[src/rtl/mmio_input_port_pkg.sv]
// Shared definitions for the MMIO debounced input port: register offsets,
// window size and the per-channel edge-select encoding.
package mmio_input_port_pkg;

  localparam int unsigned BUS_W    = 32;
  localparam int unsigned WIN_SIZE = 16;

  localparam logic [3:0] OFF_STATE = 4'h0;
  localparam logic [3:0] OFF_PEND  = 4'h4;
  localparam logic [3:0] OFF_MASK  = 4'h8;
  localparam logic [3:0] OFF_EDGE  = 4'hC;

  typedef enum logic {
    RISE = 1'b0,
    FALL = 1'b1
  } edge_sel_t;

  // True when the prev->cur transition of a stable value matches the selected edge.
  function automatic logic edge_match(input edge_sel_t sel, input logic prev, input logic cur);
    return (sel == RISE) ? (cur & ~prev) : (~cur & prev);
  endfunction

endpackage

[src/rtl/mmio_input_port_input_debouncer.sv]
// One channel: 2-flop synchronizer, saturating-free debounce counter and the
// accepted (stable) value.
module input_debouncer #(
  parameter int unsigned DB_CYCLES = 250000
) (
  input  logic clk,
  input  logic rst_n,
  input  logic raw,
  output logic stable
);

  localparam int unsigned        CNT_W    = $clog2(DB_CYCLES);
  localparam logic [CNT_W-1:0]   CNT_LAST = CNT_W'(DB_CYCLES - 1);

  logic [1:0]       sync_q;
  logic [CNT_W-1:0] cnt_q;
  logic             synced;

  assign synced = sync_q[1];

  // Bring the asynchronous input into the clock domain.
  always_ff @(posedge clk or negedge rst_n) begin
    if (!rst_n) begin
      sync_q <= 2'b00;
    end else begin
      sync_q <= {sync_q[0], raw};
    end
  end

  // Count cycles of disagreement; accept the new level once it has persisted
  // DB_CYCLES cycles. The counter clears on the toggle so it never wraps.
  always_ff @(posedge clk or negedge rst_n) begin
    if (!rst_n) begin
      cnt_q  <= '0;
      stable <= 1'b0;
    end else if (synced == stable) begin
      cnt_q <= '0;
    end else if (cnt_q == CNT_LAST) begin
      cnt_q  <= '0;
      stable <= ~stable;
    end else begin
      cnt_q <= cnt_q + CNT_W'(1);
    end
  end

endmodule

[src/rtl/mmio_input_port.sv]
// Memory-mapped debounced input port with STATE/PEND/MASK/EDGE registers and
// a level interrupt that follows the OR of pending events.
module mmio_input_port
  import mmio_input_port_pkg::*;
#(
  parameter int unsigned       NUM_CH    = 5,
  parameter int unsigned       DB_CYCLES = 250000,
  parameter logic [BUS_W-1:0]  BASE_ADDR = 32'h110B0000
) (
  input  logic              CLK,
  input  logic              RST_N,
  input  logic [NUM_CH-1:0] BTN_IN,
  input  logic [BUS_W-1:0]  IOBUS_ADDR,
  input  logic [BUS_W-1:0]  IOBUS_OUT,
  input  logic              IOBUS_WR,
  output logic [BUS_W-1:0]  RD_DATA,
  output logic              RD_HIT,
  output logic              INTR
);

  logic [NUM_CH-1:0] state_q;
  logic [NUM_CH-1:0] state_prev_q;
  logic [NUM_CH-1:0] pend_q;
  logic [NUM_CH-1:0] mask_q;
  logic [NUM_CH-1:0] edge_q;
  logic [NUM_CH-1:0] event_c;
  logic [NUM_CH-1:0] wdata;
  logic [NUM_CH-1:0] pend_clr;
  logic              sel_state, sel_pend, sel_mask, sel_edge;

  assign wdata = IOBUS_OUT[NUM_CH-1:0];

  // Upper write-data bits have no storage behind them.
  if (NUM_CH < BUS_W) begin : g_unused_wdata
    logic unused_hi;
    assign unused_hi = ^IOBUS_OUT[BUS_W-1:NUM_CH];
  end

  // Per-channel debouncer and edge-qualified event detect.
  for (genvar i = 0; i < NUM_CH; i++) begin : g_ch
    input_debouncer #(.DB_CYCLES(DB_CYCLES)) u_db (
      .clk    (CLK),
      .rst_n  (RST_N),
      .raw    (BTN_IN[i]),
      .stable (state_q[i])
    );
    assign event_c[i] = edge_match(edge_sel_t'(edge_q[i]), state_prev_q[i], state_q[i]);
  end

  // Exact-match address decode for the four registers.
  always_comb begin
    sel_state = (IOBUS_ADDR == BASE_ADDR + BUS_W'(OFF_STATE));
    sel_pend  = (IOBUS_ADDR == BASE_ADDR + BUS_W'(OFF_PEND));
    sel_mask  = (IOBUS_ADDR == BASE_ADDR + BUS_W'(OFF_MASK));
    sel_edge  = (IOBUS_ADDR == BASE_ADDR + BUS_W'(OFF_EDGE));
    pend_clr  = (IOBUS_WR && sel_pend) ? wdata : '0;
  end

  // Combinational read mux; zero on a miss.
  always_comb begin
    RD_DATA = '0;
    RD_HIT  = sel_state | sel_pend | sel_mask | sel_edge;
    if (sel_state)     RD_DATA = BUS_W'(state_q);
    else if (sel_pend) RD_DATA = BUS_W'(pend_q);
    else if (sel_mask) RD_DATA = BUS_W'(mask_q);
    else if (sel_edge) RD_DATA = BUS_W'(edge_q);
  end

  // Register file, pending events (set beats clear) and registered interrupt.
  always_ff @(posedge CLK or negedge RST_N) begin
    if (!RST_N) begin
      state_prev_q <= '0;
      pend_q       <= '0;
      mask_q       <= '0;
      edge_q       <= '0;
      INTR         <= 1'b0;
    end else begin
      state_prev_q <= state_q;
      pend_q       <= (pend_q & ~pend_clr) | (event_c & mask_q);
      INTR         <= |pend_q;
      if (IOBUS_WR && sel_mask) mask_q <= wdata;
      if (IOBUS_WR && sel_edge) edge_q <= wdata;
    end
  end

endmodule

[config.mk]
export PLATFORM = asap7
export DESIGN_NAME = mmio_input_port
export DESIGN_NICKNAME = d
export VERILOG_FILES = /design/src/rtl/mmio_input_port_pkg.sv /design/src/rtl/mmio_input_port_input_debouncer.sv /design/src/rtl/mmio_input_port.sv
export SDC_FILE = /design/constraint.sdc
export NUM_CORES = 1
export LEC_CHECK = 0
export ABC_CLOCK_PERIOD_IN_PS = 259
export BUFFER_PORTS_ARGS = -buffer_cell BUFx4_ASAP7_75t_R
export CORE_MARGIN = 0.75
export CORE_UTILIZATION = 30
export CORNER = BC
export DETAILED_ROUTE_END_ITERATION = 6
export PLACE_DENSITY = 0.59
export SLEW_MARGIN = 5
export SYNTH_ARGS = -nofsm -noshare
export SYNTH_HDL_FRONTEND = slang
export SYNTH_HIERARCHICAL = 1
export SYNTH_MINIMUM_KEEP_SIZE = 0
export SYNTH_SLANG_ARGS = --single-unit
[constraint.sdc]
# times in ps, capacitances in fF
create_clock -name CLK -period 259 [get_ports CLK]
set_input_delay 0 -clock CLK [delete_from_list [all_inputs] [get_ports CLK]]
set_output_delay 0 -clock CLK [all_outputs]
set_load 1 [all_outputs]
# Word level (Yosys, flattened, before mapping)
# Index checks and enable logic that the tools add are counted.
[totals]
rom_bits = 0
output_inout_bits = 34
regBits = 126
in_bits = 72
latchBits = 0
ram_bits = 0
memories = 0
[classes]
n_mul = 0
n_mux = 20
n_div = 0
n_reduce_logical = 9
eq_ne = 14
n_bitwise = 32
magnitude_cmp = 0
addsub = 5
shift = 0
[op_table]
columns = ["operator", "count"]
rows = [
  ["18-bit 2-to-1 mux", 10],
  ["32-bit by 29-bit == test with 1-bit output, second input constant", 4],
  ["18-bit by 1-bit adder with 18-bit output, second input constant", 5],
  ["18-bit == test, second input constant", 5],
  ["32-bit 2-to-1 mux", 1],
  ["5-bit 2-to-1 mux", 4],
  ["1-bit inverter", 15],
  ["1-bit bitwise AND", 10],
  ["5-bit bitwise AND", 2],
  ["2-bit AND reduction", 5],
  ["1-bit == test", 5],
  ["1-bit 2-to-1 mux", 5],
  ["5-bit inverter", 1],
  ["5-bit OR", 1],
  ["5-bit OR reduction", 1],
  ["1-bit logical AND", 3],
  ["1-bit OR", 3],
]

# Longest topological paths before layout
# Gate-level depths: netlist of the first run.
[depth]
word_depth = 6
depth_mapped = 7
ltp_nobuf = 5

# By module
# The synthesis of the first run kept the hierarchy.
[modules_own_cells]
columns = ["mod", "area_per_inst_um2", "seq_area_each_um2", "cells_per_inst", "n_inst"]
rows = [
  ["input_debouncer", 15.776, 7.961, 96, 5],
  ["mmio_input_port", 22.439, 7.961, 184, 1],
]

# Worst setup path before layout of the first run
# OpenSTA, ideal clock, no wires.
[synth_path]
kind = "reg2reg"
from = "reg g_ch[0].u_db.cnt_q[0]"
to = "reg g_ch[0].u_db.cnt_q[11]"
stages_incl_launch_ff = 6
t_arrival_ps = 186.4
setup_time_ps = 14.6
required_time_ps = 244.4
slack_ps = 58.1
cell_sequence = "DFFASRHQNx1 OR5x1 BUFx6f OR5x1 XOR2x2 AND2x4"
[synth_via]
elab_chain_cells = 3
word_cells_on_any_way = 4
[synth_lines]
columns = ["element", "line_no", "text"]
rows = [
  ["start, declared", "mmio_input_port_input_debouncer.sv:16", "logic [CNT_W-1:0] cnt_q;"],
  ["start signal, assigned", "mmio_input_port_input_debouncer.sv:42", "cnt_q <= cnt_q + CNT_W'(1);"],
  ["18-bit by 1-bit adder with 18-bit output or 18-bit == test (tied branches)", "mmio_input_port_input_debouncer.sv:42, mmio_input_port_input_debouncer.sv:38", ""],
  ["18-bit 2-to-1 mux (*)", "mmio_input_port_input_debouncer.sv:38", "end else if (cnt_q == CNT_LAST) begin"],
  ["18-bit 2-to-1 mux (*)", "mmio_input_port_input_debouncer.sv:36", "end else if (synced == stable) begin"],
]
# Every way passes the cells marked *; elsewhere a longest branch is shown, timed or not.
# A chain may end at the register's enable or synchronous reset.

# Worst setup path in the final report of the first run
[layout_path]
from = "reg g_ch[4].u_db.cnt_q[0]"
to = "reg g_ch[4].u_db.cnt_q[11]"
[layout_via]
elab_chain_cells = 3
word_cells_on_any_way = 4
[layout_lines]
columns = ["element", "line_no"]
rows = [
  ["start, declared", "mmio_input_port_input_debouncer.sv:16"],
  ["start signal, assigned", "mmio_input_port_input_debouncer.sv:42"],
  ["18-bit by 1-bit adder with 18-bit output or 18-bit == test (tied branches)", "mmio_input_port_input_debouncer.sv:42, mmio_input_port_input_debouncer.sv:38"],
  ["18-bit 2-to-1 mux (*)", "mmio_input_port_input_debouncer.sv:38"],
  ["18-bit 2-to-1 mux (*)", "mmio_input_port_input_debouncer.sv:36"],
]
# Marked as above.

==> results of run 1 <==
==> power breakdown <==
part | switching [mW] | total, mW | leakage, nW | internal [mW]
registers | 0.0137 | 0.466 | 13.1 | 0.452
logic | 0.0685 | 0.127 | 41.5 | 0.0589
clock network | 0.352 | 0.770 | 4.38 | 0.418
==> synthesized netlist by cell type (all sizes together) <==
master,number,area (µm²)
AND2,28,2.741
AND3,50,4.447
AND4,10,1.021
AND5,1,0.1166
AO21,5,0.4374
AO22,3,0.4228
AO221,4,0.5832
AOI21,7,0.8165
AOI22,5,0.7290
BUF,58,5.307
DFFASRHQN,126,47.76
INV,58,2.537
NAND2,26,2.274
NAND3,6,0.9623
NOR2,21,1.837
NOR3,6,0.9623
OA21,25,2.552
OA211,20,2.333
OA31,5,1.094
OAI21,50,5.832
OR2,17,1.633
OR3,43,4.199
OR4,27,2.785
OR5,31,3.616
TIEHI,6,0.2624
TIELO,1,0.04374
XNOR2,5,0.8019
XOR2,20,3.208
==> logic make-up (layout without fill, tap and decap cells) <==
family,Yosys count,after routing
xor+xnor,25,25
buf+inv,116,209
flops,126,126
simple gates,266,266
compound gates,124,124
other cells,7,153
==> area by class of cell <==
cell class	count	area, µm²	share of cell area (%)
clock buffer	18	3.543	2.913
clock inverter	14	1.531	1.259
inverter	58	2.537	2.086
multi-input combinational	415	45.40	37.33
sequential	126	47.76	39.28
tap	134	3.907	3.213
tie	153	6.692	5.503
timing repair buffer	119	10.24	8.416
==> per-stage QoR <==
stage / setup slack, ps / power, mW / hold slack (ps) / cells / instance area, µm²
floorplan: 58.06 / 0.5473 / -16.90 / 810 / 107.7
global placement: 45.58 / 0.5851 / 6.278 / 942 / 111.9
detailed placement: 44.47 / 0.5853 / 6.283 / 942 / 111.9
CTS: 41.56 / 1.377 / 2.123 / 1037 / 121.6
global route: 35.84 / 1.410 / 2.158 / 1037 / 121.6
finish: 40.54 / 1.364 / 1.404 / 1037 / 121.6
==> tightest hold or removal path: stages <==
cell and delay, ps:
BUFx2 10, BUFx2 11, BUFx4 16, BUFx2 13, BUFx3 42
==> sequential cells by signal, summed over array words and instances, names as in the netlist <==
signal,flops
pend_q,5
state_prev_q,5
g_ch.u_db/cnt_q,90
edge_q,5
g_ch.u_db/sync_q,10
INTR,1
mask_q,5
g_ch.u_db/stable,5
==> worst paths after layout <==
path | start | endpoint | cells past startpoint
max | g_ch[4].u_db/cnt_q[0] | g_ch[4].u_db/cnt_q[11] | 4
min | RST_N | g_ch[1].u_db/cnt_q[15] | 5
max reg2reg | g_ch[4].u_db/cnt_q[0] | g_ch[4].u_db/cnt_q[11] | 4
min reg2reg | g_ch[2].u_db/sync_q[0] | g_ch[2].u_db/sync_q[1] | 1
max in group asynchronous | RST_N | g_ch[4].u_db/cnt_q[14] | 5
min in group CLK | IOBUS_WR | edge_q[3] | 5
==> metal layers <==
| layer | up-vias | GRT usage (%) | share of wire, % |
|---|---|---|---|
| M1 | 2619 | - | - |
| M2 | 3869 | 14.12 | 42 |
| M3 | 262 | 10.91 | 48 |
| M4 | 42 | 1.382 | 7.1 |
| M5 | 0 | 1.616 | 2.5 |
| M6 | 0 | 0 | 0 |
| M7 | - | 0 | 0 |
==> what timing repair did <==
action / 4_1_cts / 5_1_grt
hold buffers: 63 / 0
endpoints found under the hold margin: 146 / 0
setup buffers: 0 / 0
==> cell usage in the layout (no fill, tap or decap), types with 21 or more instances in the layout <==
| cell type | netlist | layout |
|---|---|---|
| OR3x1 | 33 | 33 |
| OAI21x1 | 50 | 50 |
| NOR2x1 | 21 | 21 |
| TIELOx1 | 1 | 27 |
| TIEHIx1 | 6 | 126 |
| AND3x1 | 45 | 45 |
| AND2x2 | 23 | 23 |
| NAND2x1 | 26 | 26 |
| OA21x2 | 25 | 25 |
| DFFASRHQNx1 | 126 | 126 |
| BUFx4 | 0 | 52 |
| OR5x1 | 31 | 31 |
| OR4x1 | 25 | 25 |
| BUFx2 | 40 | 63 |
| INVx1 | 58 | 58 |
==> results.cfg, run 1 <==
[clock_tree]
cts_buffers = 17
max-clock-path-buffers = 2
cts_tree = done
path_clk_slew_ps = 12
cts_resized = 0
cts_root_buf = BUFx4
clk_latency_ps = 63
cts_max_level = 4
cts.sinks = 126

[yosys]
yosysSeqAreaShare_pct = 47.14
synth_xor_area_share_pct = 3.957
synth.distinct_cells = 37
synth_fa_ha_area_share_pct = 0
netlist_area_um2 = 101.3
synth-seq-cells = 126
synth_comb_area_leader = simple AND/OR/NAND/NOR gates
syn_inst = 664
synth_compound_area_share_pct = 14.61
yosys.area_share.simple_pct = 26.25
yosysWarningCount = 37
post_synth.cell_area_avg_um2 = 0.1526

[global_routing]
grt_pass1_wl_um = 2963
overflow = 0
grtUsageTotal_pct = 5.712
grt_max_degree = 67
grt_pass1_vias = 6287

[power]
p_leak_nw = 59.05
vdd_drop_max_v = 0.005945
power.density_nw_per_um2 = 11210

[timing]
worstMarginPinSlew_ps = 199.4
max-slew-margin-rel_pct = 37.68
slew_violations = 0
finalSetupTns_ps = 0
finalHoldViolCount = 0
finalCritPeriodShare_pct = 84.35
fin_skew_ps = 3.779
post-route-min-period_ps = 218.5
rsz0062_at_grt = no
setup_viol = 0
fmax_mhz = 4577

[critical_path]
cp_top_family = simple AND/OR/NAND/NOR gates
path_class = register to register
endpoint_kind = register
crit_arrival_ps = 265
regToRegSetupSlack_ps = 41
path_buf_inv = 0
required_ps = 306
critical_path.most_common_cell = OR5x1
max_stage_delay_ps = 57
crit_path_cell_trace = OR5x1 -> OR5x1 -> XOR2x2 -> AND2x4
cp-start-kind = register
crit_fanout = 8
slowest_stage = OR5x1

[layout]
utilization_pct = 36.62
synthToLayoutAreaGrowth_pct = 20.03
nFillCells = 1641
drive_gt1_share_pct = 32.12
final_nets = 962
antenna-diode-count = 0

[floorplan]
core_region_area_um2 = 332.1
die_y_um = 19.88
rows = 67
start_util_pct = 30.50
die_w_um = 19.88
dieArea_um2 = 395.1
io_pins = 106

[outcome]
outcome = completed

[routing]
drtAntennaViolNets = 0
wire_per_inst_um = 1.727
vias = 6792
drc = 0
firstDrtPassIters = 4
wl_m3_um = 860
wl_m4_um = 127
routed_wl_um = 1791
viasPerCell = 6.550
wl_m2_um = 759
drt_iter0_markers = 145

[placement]
gp_congestion = 0.5358
dp_hpwl_um = 1229
io_buffers = 51

[worst_hold_path]
min_path_type = input pin to async pin

[run]
drv_cap = 0
Power figures use the tool's default switching activity.
==> run 2, diff against run 1 <==
Settings changed: ABC_CLOCK_PERIOD_IN_PS 259 to 210.
Clock period 259 ps to 210 ps, I/O delays scaled along.
==> results.cfg, run 2 (synthesis results as in run 1) <==
[outcome]
outcome = completed

[global_routing]
grt_pass1_vias = 6537
overflow = 0
grt_max_degree = 41
grt_pass1_wl_um = 3089
grtUsageTotal_pct = 6.006

[clock_tree]
clk_latency_ps = 63
max-clock-path-buffers = 2
cts_root_buf = BUFx4
path_clk_slew_ps = 13
cts.sinks = 126
cts_max_level = 4
cts_resized = 0
cts_buffers = 17
cts_tree = done

[critical_path]
critical_path.most_common_cell = OR5x1
required_ps = 256
r2r_cells = 4
crit_arrival_ps = 245
cp-start-kind = register
endpoint_kind = register
r2r-end = g_ch[2].u_db/cnt_q[11]
regToRegSetupSlack_ps = 11
max_stage_delay_ps = 50
path_class = register to register
crit_fanout = 5
r2r_start = g_ch[2].u_db/cnt_q[2]
slowest_stage = DFFASRHQNx1
crit_path_cell_trace = OR5x1 -> OR5x1 -> XOR2x2 -> AND2x4

[routing]
wire_per_inst_um = 1.742
drt_iter0_markers = 149
wl_m2_um = 785
wl_m3_um = 912
firstDrtPassIters = 4
drc = 0
viasPerCell = 6.451
routed_wl_um = 1880
drtAntennaViolNets = 0
vias = 6961
wl_m4_um = 135

[timing]
setup_viol = 0
max-slew-margin-rel_pct = 66.58
worstMarginPinSlew_ps = 107.0
fmax_mhz = 5019
post-route-min-period_ps = 199.2
finalHoldViolCount = 0
hold_slack_ps = 2.484
finalSetupTns_ps = 0
rsz0062_at_grt = no
fin_skew_ps = 5.059
slew_violations = 0
finalCritPeriodShare_pct = 94.88

[floorplan]
rows = 67
die_y_um = 19.88
core_region_area_um2 = 332.1
io_pins = 106
die_w_um = 19.88
dieArea_um2 = 395.1
start_util_pct = 30.50

[layout]
largest_reg_flops = 90
final_cell_mix = DFFASRHQNx1 (126), TIEHIx1 (126), BUFx2 (67)
stdcell_area_um2 = 125.6
synthToLayoutAreaGrowth_pct = 23.95
antenna-diode-count = 0
top_register = g_ch.u_db/cnt_q
nFillCells = 1645
reg_top3 = g_ch.u_db/cnt_q: 90 flops, g_ch.u_db/sync_q: 10 flops
drive_gt1_share_pct = 35.13
final_nets = 1006

[placement]
io_buffers = 51
gp_congestion = 0.5411
dp_hpwl_um = 1312
placed_cell_area_um2 = 115.9

[power]
vdd_drop_max_v = 0.005309
power.density_nw_per_um2 = 13750
p_leak_nw = 65.53

[worst_hold_path]
min_path_type = input pin to async pin

[run]
drv_cap = 0
==> run 2: how the worst max path moves through the flow <==
| stage | depth (start not counted) | from | slack (ps) | to |
|---|---|---|---|---|
| floorplan | 5 | g_ch[0].u_db/cnt_q[0] | 9 | g_ch[0].u_db/cnt_q[11] |
| global placement | 4 | g_ch[4].u_db/cnt_q[2] | 16 | g_ch[4].u_db/cnt_q[11] |
| detailed placement | 4 | g_ch[2].u_db/cnt_q[2] | 15 | g_ch[2].u_db/cnt_q[11] |
| CTS | 6 | edge_q[1] | 4 | RD_DATA[1] |
| global route | 6 | edge_q[0] | 3 | RD_DATA[0] |
| finish | 4 | g_ch[2].u_db/cnt_q[2] | 11 | g_ch[2].u_db/cnt_q[11] |
==> run 2: per-layer routing <==
layer	share of wire [%]	track usage (%)	vias up
M1	-	-	2705
M2	42	14.14	3932
M3	49	11.92	282
M4	7.2	1.582	42
M5	2.5	1.742	0
M6	0	0	0
M7	0	0	-
==> run 2: metrics by stage <==
step	total power, mW	cells	util [%]	worst slack (ps)
final	1.726	1079	37.81	10.76
after CTS	1.740	1075	37.72	4.344
after detailed placement	0.7335	985	34.89	14.99
after global routing	1.784	1079	37.81	2.912
after global placement	0.7326	985	34.89	15.95
after floorplan	0.6750	810	-	9.061
==> run 2: timing repair <==
action / 4_1_cts / 5_1_grt
setup endpoints to repair: 0 / 1
hold endpoints to repair: 146 / 3
hold buffers: 60 / 3
setup buffers: 0 / 1
==> run 2: area by class of cell <==
type | count | area (µm²) | area share, %
repair buffers | 163 | 14.26 | 11.35
well taps | 134 | 3.907 | 3.112
clock buffers | 26 | 4.709 | 3.750
multi-input cells | 415 | 45.40 | 36.15
inverters | 58 | 2.537 | 2.020
clock inverters | 4 | 0.3062 | 0.2438
tie cells | 153 | 6.692 | 5.329
flip-flops and latches | 126 | 47.76 | 38.04
==> run 2: worst max-delay path: cells and delay by family, from the launching register on <==
family | cells | cell delay [ps]
AND/OR/NAND/NOR | 3 | 104
flip-flops | 1 | 50
XOR/XNOR | 1 | 29
==> run 2: report_power, final <==
group | internal (mW) | leakage [nW] | switching [mW] | total [mW]
combinational | 0.0824 | 47.8 | 0.0938 | 0.176
clock | 0.621 | 4.58 | 0.360 | 0.981
sequential | 0.559 | 13.1 | 0.0104 | 0.569
==> run 3, diff against run 2 <==
Settings changed: CELL_PAD_IN_SITES_DETAIL_PLACEMENT from default to 1, CELL_PAD_IN_SITES_GLOBAL_PLACEMENT from default to 2, CORE_MARGIN 0.75 to 1.5, GPL_TIMING_DRIVEN from default to 0, PLACE_DENSITY 0.59 to 0.75.
==> results.cfg, run 3 (synthesis results as in run 1) <==
[clock_tree]
cts_buffers = 17
cts_root_buf = BUFx4
path_clk_slew_ps = 11
clk_latency_ps = 62
cts_tree = done
cts_resized = 0
cts_max_level = 4
max-clock-path-buffers = 2
cts.sinks = 126

[critical_path]
cp_top_family = simple AND/OR/NAND/NOR gates
r2r_start = g_ch[4].u_db/cnt_q[2]
regToRegSetupSlack_ps = 5
required_ps = 257
crit_arrival_ps = 251
endpoint_kind = register
r2r-end = g_ch[4].u_db/cnt_q[11]
critical_path.most_common_cell = OR5x1
path_class = register to register
crit_path_cell_trace = OR5x1 -> BUFx6f -> OR5x1 -> XOR2x2 -> AND2x4
r2r_cells = 5
cp-start-kind = register
max_stage_delay_ps = 50
crit_fanout = 8
path_buf_inv = 1
slowest_stage = DFFASRHQNx1

[timing]
post-route-min-period_ps = 204.8
finalCritPeriodShare_pct = 97.54
fin_skew_ps = 3.774
slew_violations = 0
finalSetupTns_ps = 0
rsz0062_at_grt = no
finalHoldViolCount = 1
worstMarginPinSlew_ps = 317.9
max-slew-margin-rel_pct = 0.6686
setup_viol = 0
hold_slack_ps = -0.002463
fin_ws_ps = 5.163
fmax_mhz = 4882

[floorplan]
io_pins = 106
die_w_um = 21.38
rows = 67
die_y_um = 21.38
dieArea_um2 = 457.0
start_util_pct = 30.50
core_region_area_um2 = 332.1

[layout]
drive_gt1_share_pct = 37.00
largest_reg_flops = 90
final_cell_mix = DFFASRHQNx1 (126), TIEHIx1 (126), BUFx2 (104)
top_register = g_ch.u_db/cnt_q
reg_top3 = g_ch.u_db/cnt_q: 90 flops, g_ch.u_db/sync_q: 10 flops
final_nets = 1034
utilization_pct = 38.70
stdcell_count = 1107
synthToLayoutAreaGrowth_pct = 26.87
antenna-diode-count = 0

[placement]
dp_hpwl_um = 1455
dp.cells = 994
gp_congestion = 0.5493
io_buffers = 50
pre_cts_ws_ps = 1.231

[outcome]
violations = hold timing
outcome = complete, but fails checks

[routing]
viasPerCell = 6.503
vias = 7199
drtAntennaViolNets = 0
drt_iter0_markers = 130
routed_wl_um = 2123
drc = 0
wire_per_inst_um = 1.918
firstDrtPassIters = 4

[global_routing]
grtUsageTotal_pct = 5.628
overflow = 0
grt_pass1_vias = 6759
grt_pass1_wl_um = 3383
grt_max_degree = 112

[worst_hold_path]
min_path_type = input pin to async pin

[power]
power.density_nw_per_um2 = 14210
p_leak_nw = 68.79
vdd_drop_max_v = 0.004728

[run]
drv_cap = 0
-- run 3: worst max-delay path by stage --
stage	from	end	slack (ps)	depth (start not counted)
floorplan	g_ch[0].u_db/cnt_q[0]	g_ch[0].u_db/cnt_q[11]	9	5
CTS	g_ch[3].u_db/cnt_q[1]	g_ch[3].u_db/cnt_q[11]	0.3	5
detailed placement	g_ch[3].u_db/cnt_q[0]	g_ch[3].u_db/cnt_q[11]	1	5
global route	g_ch[3].u_db/cnt_q[1]	g_ch[3].u_db/cnt_q[15]	0.2	5
finish	g_ch[4].u_db/cnt_q[2]	g_ch[4].u_db/cnt_q[11]	5	5
global placement	g_ch[3].u_db/cnt_q[0]	g_ch[3].u_db/cnt_q[11]	1	5
-- run 3: what timing repair did --
| item | in CTS | in global routing |
|---|---|---|
| setup buffers | 8 | 14 |
| pin swaps | 1 | 0 |
| endpoints found under the setup margin | 4 | 6 |
| hold endpoints to repair | 63 | 1 |
| hold buffers | 60 | 1 |
-- run 3: final cells by class --
cell class                 count  area (µm²)
buffer                        58       5.307
clock buffer                  28       5.278
clock inverter                 2      0.1750
fill                        1988       203.6
inverter                      58       2.537
multi-input combinational    415       45.40
sequential                   126       47.76
tap                          134       3.907
tie                          153       6.692
timing repair buffer         133       11.47
-- run 3: worst reg2reg max path, stage by stage, from the launching register on --
cell and delay, ps:
DFFASRHQNx1 50, OR5x1 38, BUFx6f 17, OR5x1 43, XOR2x2 29, AND2x4 13
-- run 3: routing by layer --
| metal | wire (µm) | global-route usage [%] |
|---|---|---|
| M2 | 944 | 13.75 |
| M3 | 1014 | 10.75 |
| M4 | 122 | 1.501 |
| M5 | 41 | 1.505 |
| M6 | 0 | 0 |
| M7 | 0 | 0 |
-- run 3: power breakdown --
part	leakage, nW	internal [mW]	switching, mW
clock	5.07	0.695	0.365
sequential	13.1	0.559	0.0120
combinational	50.6	0.0978	0.0981
-- run 3: stage by stage --
stage | cell area, µm² | total power [mW]
floorplan | 107.7 | 0.6750
global placement | 116.7 | 0.7352
detailed placement | 116.7 | 0.7358
CTS | 127.2 | 1.825
global route | 128.5 | 1.884
finish | 128.5 | 1.827
